$ cat config.mk
export PLATFORM = ihp-sg13g2
export DESIGN_NAME = pulse_sync_monitor
export DESIGN_NICKNAME = d
export VERILOG_FILES = /design/src/rtl/pulse_sync_monitor_pkg.sv /design/src/rtl/pulse_sync_monitor_edge.sv /design/src/rtl/pulse_sync_monitor.sv
export SDC_FILE = /design/constraint.sdc
export NUM_CORES = 1
export LEC_CHECK = 0
export BUFFER_PORTS_ARGS = -buffer_cell sg13g2_buf_2
export CAP_MARGIN = 20
export CORE_ASPECT_RATIO = 1.1
export CORE_UTILIZATION = 65
export CTS_CLUSTER_SIZE = 7
export DETAILED_ROUTE_END_ITERATION = 16
export GPL_ROUTABILITY_DRIVEN = 0
export PLACE_DENSITY = 0.87
export SLEW_MARGIN = 10
export SYNTH_ARGS = -nofsm -noshare
export SYNTH_HDL_FRONTEND = slang
export SYNTH_SLANG_ARGS = --single-unit
export TNS_END_PERCENT = 100
$ cat constraint.sdc
create_clock -name clk -period 3.9 [get_ports clk]
set_input_delay 0.78 -clock clk [delete_from_list [all_inputs] [get_ports clk]]
set_output_delay 0.78 -clock clk [all_outputs]
set_load 0.01 [all_outputs]
$ cat src/rtl/pulse_sync_monitor_pkg.sv
`default_nettype none
//==============================================================================
// Module      : pulse_sync_monitor_pkg
// Description : Shared types and constants for the pulse_sync_monitor block.
//               state_t    - monitor FSM state encoding
//               ERR_CNT_W  - width of the optional error statistics counter
// Revision    : 1.0 - initial release
//==============================================================================
package pulse_sync_monitor_pkg;

    typedef enum logic [1:0] {
        ST_IDLE   = 2'b00,
        ST_HUNT   = 2'b01,
        ST_VERIFY = 2'b10,
        ST_LOCKED = 2'b11
    } state_t;

    localparam int ERR_CNT_W = 16;

endpackage
`default_nettype wire

$ cat src/rtl/pulse_sync_monitor_edge.sv
`default_nettype none
//==============================================================================
// Module      : pulse_edge_detect
// Description : Rising-edge detector for the incoming strobe. A strobe held
//               high for several cycles produces a single event.
// Ports       : clk      - clock
//               reset    - asynchronous active-high reset
//               i_pulse  - strobe input, synchronous to clk
//               o_event  - high in the cycle of a 0->1 transition of i_pulse
// Revision    : 1.0 - initial release
//==============================================================================
module pulse_edge_detect (
    input  logic clk,
    input  logic reset,
    input  logic i_pulse,
    output logic o_event
);

    logic r_pulse_d;

    always_ff @(posedge clk or posedge reset) begin
        if (reset) begin
            r_pulse_d <= 1'b0;
        end else begin
            r_pulse_d <= i_pulse;
        end
    end

    assign o_event = i_pulse & ~r_pulse_d;

endmodule
`default_nettype wire

$ cat src/rtl/pulse_sync_monitor.sv
`default_nettype none
//==============================================================================
// Module      : pulse_sync_monitor
// Description : Receive-side checker for a periodic single-bit strobe. Learns
//               the strobe period, locks after LOCK_COUNT consistent
//               intervals, then predicts each strobe and flags early or
//               missing ones. Drops lock after MISS_LIMIT consecutive errors.
// Parameters  : CNT_W      - interval counter width (periods 2..2^CNT_W-1)
//               LOCK_COUNT - matching intervals needed to lock (>=1)
//               MISS_LIMIT - consecutive errors that drop lock (>=1)
// Ports       : clk        - clock
//               reset      - asynchronous active-high reset
//               pulse_in   - strobe input, each rising edge is one event
//               locked     - high while in LOCKED
//               period     - learned / candidate period in cycles
//               predict    - high in the cycle a strobe edge is expected
//               err_pulse  - one-cycle pulse per early or missed strobe
//               err_count  - saturating error count (optional, see below)
// Options     : PULSE_SYNC_MONITOR_STATS_EN - when defined, adds err_count
// Revision    : 1.0 - initial release
//==============================================================================
module pulse_sync_monitor
    import pulse_sync_monitor_pkg::*;
#(
    parameter int CNT_W      = 8,
    parameter int LOCK_COUNT = 3,
    parameter int MISS_LIMIT = 2
) (
    input  logic                 clk,
    input  logic                 reset,
    input  logic                 pulse_in,
    output logic                 locked,
    output logic [CNT_W-1:0]     period,
    output logic                 predict,
    output logic                 err_pulse
`ifdef PULSE_SYNC_MONITOR_STATS_EN
    ,
    output logic [ERR_CNT_W-1:0] err_count
`endif
);

    localparam int c_MATCH_W = $clog2(LOCK_COUNT + 1);
    localparam int c_MISS_W  = $clog2(MISS_LIMIT + 1);

    localparam logic [CNT_W-1:0]     c_CNT_MAX   = {CNT_W{1'b1}};
    localparam logic [c_MATCH_W-1:0] c_MATCH_ONE = c_MATCH_W'(1);
    localparam logic [c_MATCH_W-1:0] c_LOCK_M    = c_MATCH_W'(LOCK_COUNT);
    localparam logic [c_MISS_W-1:0]  c_MISS_M    = c_MISS_W'(MISS_LIMIT);

    state_t                 r_state;
    state_t                 w_state_nxt;
    logic [CNT_W-1:0]       r_cnt;
    logic [CNT_W-1:0]       w_cnt_nxt;
    logic [CNT_W-1:0]       r_period;
    logic [CNT_W-1:0]       w_period_nxt;
    logic [c_MATCH_W-1:0]   r_match;
    logic [c_MATCH_W-1:0]   w_match_nxt;
    logic [c_MATCH_W-1:0]   w_match_inc;
    logic [c_MISS_W-1:0]    r_miss;
    logic [c_MISS_W-1:0]    w_miss_nxt;
    logic [c_MISS_W-1:0]    w_miss_inc;
    logic                   r_err_pulse;
    logic                   w_err;

    logic                   w_event;
    logic                   w_cnt_max;
    logic                   w_expect;
    logic [CNT_W-1:0]       w_interval;

    pulse_edge_detect u_edge (
        .clk     (clk),
        .reset   (reset),
        .i_pulse (pulse_in),
        .o_event (w_event)
    );

    // A saturated counter means the interval overflowed and is not trusted.
    assign w_cnt_max   = (r_cnt == c_CNT_MAX);
    assign w_interval  = r_cnt + 1'b1;
    assign w_expect    = (r_cnt == (r_period - 1'b1));
    assign w_match_inc = r_match + 1'b1;
    assign w_miss_inc  = r_miss + 1'b1;

    //--------------------------------------------------------------------------
    // State register
    //--------------------------------------------------------------------------
    always_ff @(posedge clk or posedge reset) begin
        if (reset) begin
            r_state <= ST_IDLE;
        end else begin
            r_state <= w_state_nxt;
        end
    end

    //--------------------------------------------------------------------------
    // Next-state and datapath decisions
    //--------------------------------------------------------------------------
    always_comb begin
        w_state_nxt  = r_state;
        w_period_nxt = r_period;
        w_match_nxt  = r_match;
        w_miss_nxt   = r_miss;
        w_err        = 1'b0;

        case (r_state)
            ST_IDLE: begin
                if (w_event) begin
                    w_state_nxt = ST_HUNT;
                end
            end

            ST_HUNT: begin
                if (w_event && !w_cnt_max) begin
                    w_period_nxt = w_interval;
                    w_match_nxt  = c_MATCH_ONE;
                    if (LOCK_COUNT == 1) begin
                        w_state_nxt = ST_LOCKED;
                        w_miss_nxt  = '0;
                    end else begin
                        w_state_nxt = ST_VERIFY;
                    end
                end
            end

            ST_VERIFY: begin
                if (w_event) begin
                    if (w_cnt_max) begin
                        w_state_nxt = ST_HUNT;
                    end else if (w_interval == r_period) begin
                        w_match_nxt = w_match_inc;
                        if (w_match_inc == c_LOCK_M) begin
                            w_state_nxt = ST_LOCKED;
                            w_miss_nxt  = '0;
                        end
                    end else begin
                        // Candidate changed: restart the run on the new value.
                        w_period_nxt = w_interval;
                        w_match_nxt  = c_MATCH_ONE;
                    end
                end else if (w_cnt_max) begin
                    w_state_nxt = ST_HUNT;
                end
            end

            ST_LOCKED: begin
                if (w_event && w_expect) begin
                    w_miss_nxt = '0;
                end else if (w_event || w_expect) begin
                    // Early edge (event) or missing edge (expected point, no event).
                    w_err      = 1'b1;
                    w_miss_nxt = w_miss_inc;
                    if (w_miss_inc == c_MISS_M) begin
                        // An early edge is kept as the first event of a new hunt.
                        w_state_nxt = w_event ? ST_HUNT : ST_IDLE;
                    end
                end
            end

            default: begin
                w_state_nxt = ST_IDLE;
            end
        endcase
    end

    // Counter restarts on every event, and on the expected point while locked
    // so the flywheel keeps running through a missing strobe.
    always_comb begin
        if (w_event) begin
            w_cnt_nxt = '0;
        end else if ((r_state == ST_LOCKED) && w_expect) begin
            w_cnt_nxt = '0;
        end else if (!w_cnt_max) begin
            w_cnt_nxt = r_cnt + 1'b1;
        end else begin
            w_cnt_nxt = r_cnt;
        end
    end

    always_ff @(posedge clk or posedge reset) begin
        if (reset) begin
            r_cnt       <= '0;
            r_period    <= '0;
            r_match     <= '0;
            r_miss      <= '0;
            r_err_pulse <= 1'b0;
        end else begin
            r_cnt       <= w_cnt_nxt;
            r_period    <= w_period_nxt;
            r_match     <= w_match_nxt;
            r_miss      <= w_miss_nxt;
            r_err_pulse <= w_err;
        end
    end

    //--------------------------------------------------------------------------
    // Outputs: decoded from registers only, no pulse_in path
    //--------------------------------------------------------------------------
    always_comb begin
        locked  = (r_state == ST_LOCKED);
        predict = (r_state == ST_LOCKED) && w_expect;
    end

    assign period    = r_period;
    assign err_pulse = r_err_pulse;

`ifdef PULSE_SYNC_MONITOR_STATS_EN
    // Advances on the same edge that raises err_pulse, so the new count is
    // visible in the cycle err_pulse is high.
    logic [ERR_CNT_W-1:0] r_err_count;

    always_ff @(posedge clk or posedge reset) begin
        if (reset) begin
            r_err_count <= '0;
        end else if (w_err && (r_err_count != {ERR_CNT_W{1'b1}})) begin
            r_err_count <= r_err_count + 1'b1;
        end
    end

    assign err_count = r_err_count;
`endif

endmodule
`default_nettype wire

After elaboration in Yosys (flattened, before gate mapping) --
Index checks and enable logic that the tools add are counted.
Operators by class: mux-type cells 35, $add $sub $neg 4, reduce and logical (&&, ||, !) cells 12, eq/ne operators 23, bitwise operators 2
Operators by type and width (number):
- two-way mux 8 bit | 7
- two-way mux 2 bit | 20
- == test 8 bit | 2
- != test 2 bit (second input constant) | 8
- one-hot mux 8 bit (2 select lines) | 1
- != test 3 bit (second input constant) | 4
- adder 8 x 1 -> 8 bit (second input constant) | 1
- == test 2 bit (second input constant) | 4
- == test 8 bit (second input constant) | 1
- one-hot mux 2 bit (2 select lines) | 2
- one-hot mux 2 bit (4 select lines) | 1
- AND reduction 8 bit | 1
- subtractor 8 x 1 -> 8 bit (second input constant) | 1
- AND reduction 6 bit | 1
- AND reduction 5 bit | 1
- adder 2 x 1 -> 2 bit (second input constant) | 2
- two-way mux 1 bit | 4
- != test 2 x 1 -> 1 bit (second input constant) | 2
- AND reduction 4 bit | 1
- nonzero test 2 bit | 2
- logical AND 1 bit | 3
- != test 3 x 1 -> 1 bit (second input constant) | 1
- == test 2 x 1 -> 1 bit (second input constant) | 1
- zero test 2 bit | 1
- 4 further kinds | 4
Storage, ports and cells: output and inout bits 11, bits of input ports 3, register bits after elaboration 24, logic and storage cells 83

Longest topological paths before layout --
Gate-level depths: netlist of run 1.
word-level depth 7, gate-level depth with buffers 8, gate-level depth less buffers 6

Hierarchy --
From an unflattened synthesis of run 1, not the netlist that was laid out.
Second synthesis, totals: cells, all modules 164, area, all modules 2603.6 sq um
By module, submodules not included:
- pulse_sync_monitor | instances 1, area an instance 2536.5 sq um, seq. area each 1126.7 sq um, cells an instance 161
- pulse_edge_detect | instances 1, area an instance 67.1 sq um, seq. area each 49.0 sq um, cells an instance 3

Worst setup path before layout of run 1 --
OpenSTA, ideal clock, no wires.
kind reg2out, from register r_period[1] (netlist: period[1]), to output port predict, data arrival time 1.162 ns, cell stages (with the launch flop) 8, slack 1.958 ns, cells stage by stage dfrbpq_1 or4_1 nor4_2 nor3_2 or4_1 buf_4 buf_8 nor2_1
Between the ends: cells in the longest elaborated chain, start to end 3
RTL lines:
- start, declared | RTL line pulse_sync_monitor.sv:54 | logic [CNT_W-1:0] r_period;
- start signal, assigned | RTL line pulse_sync_monitor.sv:188 | r_period <= w_period_nxt;
- subtractor 8 x 1 -> 8 bit | RTL line pulse_sync_monitor.sv:80 | assign w_expect = (r_cnt == (r_period - 1'b1));
- == test 8 bit | RTL line pulse_sync_monitor.sv:80
- logical AND 1 bit | RTL line pulse_sync_monitor.sv:200 | predict = (r_state == ST_LOCKED) && w_expect;
- end, declared | RTL line pulse_sync_monitor.sv:34 | output logic predict,
Every way passes these cells.

Worst setup path after layout of run 1 --
Ends and elaborated chain as after synthesis.

==> impl_metrics.toml, run 1 <==
[power]
power.net_switching_mw = 0.372
power_density_mw_per_mm2 = 314
pwr-share-comb = 0.406
switching_share = 0.364
power_leakage_nw = 90.4
p_int_mw = 0.649
peakVddDrop_mv = 2.54
clkPwrFrac = 0.072
seqPwrFrac = 0.522

[final_layout]
post-route-util = 0.732
antenna_cells = 0
drive_gt1_frac = 0.140
finish.net_count = 234
synthToLayoutAreaGrowth_pct = 4.43

[sta]
slew_violations = 0
clock.fmax_mhz = 397
rsz0062_at_grt = "no"
drv_fanout = 0
worst_pin_slew_ns = 0.657
finalHoldViolCount = 0
setup_viol = 0
fin_crit_sh = 0.646
fin_skew_ns = 0.00437
slew_headroom = 0.738
tns_ns = 0
min_period_ns = 2.52

[floorplan]
die_h_um = 108
rows = 18
die_w_um = 101
die_area_mm2 = 0.0109
start_util = 0.701
nWellTaps = 0
ios = 14
core_mm2 = 0.00444

[setup_path]
worst_setup_path_end_kind = "output port"
critPathMaxFanout = 8
ff2ff_setup_slack_ns = 1.82
start_kind = "register"
rr_startpoint = "period[1]"
crit_arrival_ns = 1.74
cp_slowest_stage_delay_ns = 0.44
critPathLaunch = "period[1]"
path_cells = "nor4_2 -> xnor2_1 -> a221oi_1 -> or4_1 -> nor2_1 -> buf_2"
worstSetupPathType = "reg -> out"
rr_worst_depth = 6
r2r_end = "r_cnt[5]"
worstPathRequired_ns = 3.12
crit_slowest_cell = "a221oi_1"

[cts]
clkTransAtPathRegs_ns = 0.07
root_buffer = "buf_2"
cts.sinks = 24
clock_latency_ns = 0.20
clock_path_buffers = 2
htreeDepth = 2
cts_tree = "done"
post_cts_resized = 0
cts-buffers-inserted = 5
cts_setup_buffers = 0
cts_hold_buffers = 0

[logic_synthesis]
syn_area_mm2 = 0.00311
synthFlopType = "dfrbpq_1"
synth_seq_cells = 24
synth.distinct_cells = 34
syn_nets = 212
yosysWarnings = 1
synth.avg_cell_area_um2 = 14.9
yosysSeqAreaShare = 0.378
synth_cells = 209

[grt]
grt-ovfl-total = 0
grt_pass1_wl_um = 9680
grt_util_all_layers = 0.0802
grt_max_degree = 9
antenna_found_initial = 0
grt_pass1_vias = 1554

[routing]
wl_metal3_um = 2370
wirelength_um = 5870
vias_per_cell = 7.52
wl_metal2_um = 2970
vias = 1721
drtIter0Drc = 280
drcViolationCount = 0
dr.pass1.iters = 4
antenna_left = 0
dr_wl_metal4_um = 521
post_drt_wl_per_cell_um = 25.6

[placed_design]
hpwlAfterDp_um = 4580
numPortBuffers = 13

[status]
status = "finished clean"

[flow_run]
max-cap-violations = 0

[hold_path]
holdPathStages = 2
hold_class = "reg -> reg"
hp-start = "r_match[0]"
hold_end = "r_match[0]"
[power groups by stage]
| stage | Clock (mW) | Combinational (mW) | Sequential [mW] |
|---|---|---|---|
| CTS | 0.0739 | 0.412 | 0.531 |
| floorplan | 0 | 0.299 | 0.523 |
| detailed placement | 0 | 0.409 | 0.537 |
| finish | 0.0736 | 0.415 | 0.533 |
| global route | 0.0844 | 0.462 | 0.543 |
| global placement | 0 | 0.390 | 0.531 |
[worst max-delay path by stage]
stage,cells after the start,to
2_1_floorplan,7,predict
3_3_place_gp,6,predict
3_5_place_dp,6,predict
4_1_cts,6,predict
5_1_grt,6,predict
6_report,6,predict
[per-stage QoR]
stage | hold slack [ns] | instance area [um^2] | worst slack [ns] | power (mW) | std cells
3_3_place_gp | 0.313 | 3200 | 1.71 | 0.921 | 224
4_1_cts | 0.345 | 3250 | 1.40 | 1.02 | 229
6_report | 0.341 | 3250 | 1.38 | 1.02 | 229
5_1_grt | 0.386 | 3250 | 1.18 | 1.09 | 229
2_1_floorplan | 0.290 | 3110 | 1.96 | 0.821 | 209
3_5_place_dp | 0.327 | 3200 | 1.63 | 0.946 | 224
[flip-flops by register name, summed over array words and instances (netlist names)]
signal / cells
r_miss: 2
r_state: 2
u_edge.r_pulse_d: 1
period: 8
r_cnt: 8
err_pulse: 1
r_match: 2
[critical path, delay by kind of cell, from the launching register on]
kind	cells	cell delay, ns
AO/OA/AOI/OAI	1	0.44
XOR/XNOR	1	0.12
flip-flops	1	0.26
buffers and inverters	1	0.09
AND/OR/NAND/NOR	3	0.62
[cell families (layout without fill, tap and decap cells)]
family          count (synthesis)  after routing  synth area share
xor+xnor                       13             13            0.0606
buf+inv                        24             44            0.0612
simple gates                  108            108             0.341
flops                          24             24             0.378
mux                             3              3            0.0175
compound gates                 37             37             0.142
[layer usage]
| layer | GRT usage | vias to the layer above | share of wire |
|---|---|---|---|
| Metal5 | 0 | - | 0.00085 |
| Metal4 | 0.00191 | 4 | 0.089 |
| Metal3 | 0.106 | 100 | 0.40 |
| Metal2 | 0.236 | 806 | 0.51 |
| Metal1 | - | 811 | - |
[cells in the mapped netlist, types with 2 or more instances]
| cell | n | share of area |
|---|---|---|
| dfrbpq_1 | 24 | 0.38 |
| nor2_1 | 22 | 0.051 |
| nand2_1 | 18 | 0.042 |
| nor3_1 | 16 | 0.047 |
| inv_1 | 13 | 0.023 |
| a221oi_1 | 12 | 0.056 |
| xnor2_1 | 10 | 0.047 |
| o21ai_1 | 9 | 0.026 |
| a21oi_1 | 6 | 0.017 |
| a21oi_2 | 6 | 0.028 |
| buf_1 | 6 | 0.014 |
| nand2b_1 | 5 | 0.015 |
| nand4_1 | 5 | 0.017 |
| or2_1 | 5 | 0.015 |
| or3_1 | 5 | 0.020 |
| or4_1 | 5 | 0.023 |
| nor4_1 | 4 | 0.014 |
| nor4_2 | 4 | 0.028 |
| a22oi_1 | 3 | 0.010 |
| and2_1 | 3 | 0.0087 |
| and4_1 | 3 | 0.014 |
| buf_4 | 3 | 0.014 |
| mux2_1 | 3 | 0.017 |
| nand3_1 | 3 | 0.0087 |
| nor2b_1 | 3 | 0.0087 |
| xor2_1 | 3 | 0.014 |
| and3_1 | 2 | 0.0082 |
| nor2_2 | 2 | 0.0070 |
[layout by cell type (no fill, tap or decap), drive strengths merged, types with 5 or more instances in the layout]
cell / n
buf: 31
dfrbpq: 24
nor2: 24
nand2: 19
nor3: 17
inv: 13
a221oi: 12
a21oi: 12
xnor2: 10
o21ai: 9
nor4: 8
nand2b: 5
or4: 5
or2: 5
nand4: 5
or3: 5
[area by class of cell]
cell class	count	area, um^2
clock buffer	5	45.4
fill	208	1190
inverter	13	70.8
multi-input combinational	161	1750
sequential	24	1180
timing repair buffer	26	212
No activity file was read; power rests on OpenSTA's default activity.
==> inputs of run 2 (changes only) <==
- ABC_AREA: unset -> 1
- CORE_UTILIZATION: 65 -> 59
- PLACE_DENSITY: 0.87 -> 0.81
- clock period: 3.9 -> 2.4 ns (I/O delays scaled with it)
==> impl_metrics.toml, run 2 <==
[power]
p_total_mw = 1.22
clkPwrFrac = 0.099
pwr-share-comb = 0.327
seqPwrFrac = 0.574
p_int_mw = 0.836
peakVddDrop_mv = 6.60
switching_share = 0.315
power.net_switching_mw = 0.384
power_density_mw_per_mm2 = 450
power_leakage_nw = 89.3

[sta]
slew_violations = 0
min_period_ns = 1.87
fin_skew_ns = 0.00462
slew_headroom = 0.844
tns_ns = 0
drv_fanout = 0
clock.fmax_mhz = 535
rsz0062_at_grt = "no"
worst_pin_slew_ns = 0.392
finalHoldViolCount = 0
setup_viol = 0
timing.final.ws_setup_ns = 0.529
fin_crit_sh = 0.780

[grt]
grt_util_all_layers = 0.0613
grt-ovfl-total = 0
grt_pass1_wl_um = 6830
antenna_found_initial = 0
grt_max_degree = 9
grt_pass1_vias = 1192

[logic_synthesis]
syn_area_mm2 = 0.00258
syn_nets = 187
synth_seq_cells = 24
synth_cells = 184
synth.distinct_cells = 22
synth_top_cell_area_share = 0.455
yosysWarnings = 1
synth.avg_cell_area_um2 = 14.0
yosysTopAreaCell = "dfrbpq_1"
yosysSeqAreaShare = 0.455
synthFlopType = "dfrbpq_1"
synth_most_common_cell = "nand2_1"
synth_commonest_cells = "nand2_1, inv_1, dfrbpq_1, o21ai_1, nor2_1"
synth_area_leaders = "dfrbpq_1, nand2_1, o21ai_1"

[setup_path]
critPathMaxFanout = 5
crit_arrival_ns = 1.39
worstPathRequired_ns = 1.92
start_kind = "register"
path_cells = "nor2_2 -> nand3_1 -> nor2_1 -> nand2_2 -> nand2_1 -> xnor2_1 -> nor2_2 -> nand2_2 -> nor2_1 -> buf_2"
critPathTopFamily = "simple AND/OR/NAND/NOR gates"
crit_slowest_cell = "dfrbpq_1"
worst_setup_path_end_kind = "output port"
cp_slowest_stage_delay_ns = 0.23
crit_buf_inv = 1
worstSetupPathType = "reg -> out"

[placed_design]
hpwlAfterDp_um = 3280
numPortBuffers = 13
dp_slack_ns = 0.663

[routing]
antenna_left = 0
vias = 1225
drcViolationCount = 0
post_drt_wl_per_cell_um = 19.9
wirelength_um = 4080
vias_per_cell = 5.98
drtIter0Drc = 110
dr.pass1.iters = 4

[cts]
cts_hold_buffers = 0
cts_tree = "done"
clkTransAtPathRegs_ns = 0.06
clock_latency_ns = 0.20
root_buffer = "buf_2"
post_cts_resized = 0
cts.sinks = 24
cts_setup_buffers = 0
cts-buffers-inserted = 5
clock_path_buffers = 2
htreeDepth = 2

[final_layout]
final_common_cell = "nand2_1"
drive_gt1_frac = 0.180
finish.net_count = 210
nFillCells = 219
final_cell_mix = "nand2_1, inv_1, dfrbpq_1, buf_2, o21ai_1"
synthToLayoutAreaGrowth_pct = 5.06
antenna_cells = 0

[floorplan]
die_w_um = 98.1
core_mm2 = 0.00401
die_area_mm2 = 0.0102
nWellTaps = 0
start_util = 0.644
die_h_um = 104
rows = 17
ios = 14

[status]
status = "finished clean"

[flow_run]
max-cap-violations = 0

[hold_path]
hold_class = "reg -> reg"
## run 2: tightest hold or removal path, stage by stage, from the launching register on
cell,delay (ns)
dfrbpq_1,0.19
inv_1,0.04
a21oi_1,0.05
## run 2: metal layers
metal | global-route usage | wire length (um) | up-vias
Metal1 | - | - | 642
Metal2 | 0.171 | 2390 | 552
Metal4 | 0.00143 | 124 | 2
Metal3 | 0.0840 | 1560 | 29
Metal5 | 0 | 12 | -
## run 2: path summary, 6_finish.rpt
kind | from | endpoint | slack [ns] | depth (start not counted)
setup / recovery | period[1] | predict | 0.53 | 10
hold / removal | r_match[0] | r_match[0] | 0.31 | 2
setup reg to reg | period[1] | period[2] | 0.68 | 13
hold reg to reg | r_match[0] | r_match[0] | 0.31 | 2
max in group asynchronous | reset | period[4] | 1.34 | 4
min in group asynchronous | reset | u_edge.r_pulse_d | 0.59 | 2
## run 2: cell families (layout without fill, tap and decap cells)
kind of cell,after synthesis,count (layout),share of synthesized area
buffers and inverters,30,51,0.0878
AO/OA/AOI/OAI,31,31,0.112
AND/OR/NAND/NOR,90,90,0.294
flip-flops,24,24,0.455
XOR/XNOR,9,9,0.0506
## run 2: power groups by stage
stage	sequential (mW)	clock, mW	combinational (mW)
after floorplan	0.704	0	0.310
after global placement	0.707	0	0.365
after detailed placement	0.710	0	0.394
after CTS	0.699	0.124	0.396
after global routing	0.707	0.139	0.449
final	0.700	0.121	0.399
## run 2: per-stage QoR
stage	hold WS [ns]	util	instances	area [um^2]
finish	0.314	0.676	205	2710
floorplan	0.275	-	184	2580
global route	0.334	0.676	205	2710
CTS	0.314	0.676	205	2710
global placement	0.289	0.665	200	2670
detailed placement	0.295	0.665	200	2670
## run 2: layout make-up
| cell class | instances | area, um^2 | share of cell area |
|---|---|---|---|
| clock buffers | 5 | 45.4 | 0.0167 |
| repair buffers | 19 | 161 | 0.0595 |
| inverters | 27 | 151 | 0.0555 |
| flip-flops and latches | 24 | 1180 | 0.433 |
| multi-input cells | 130 | 1180 | 0.435 |
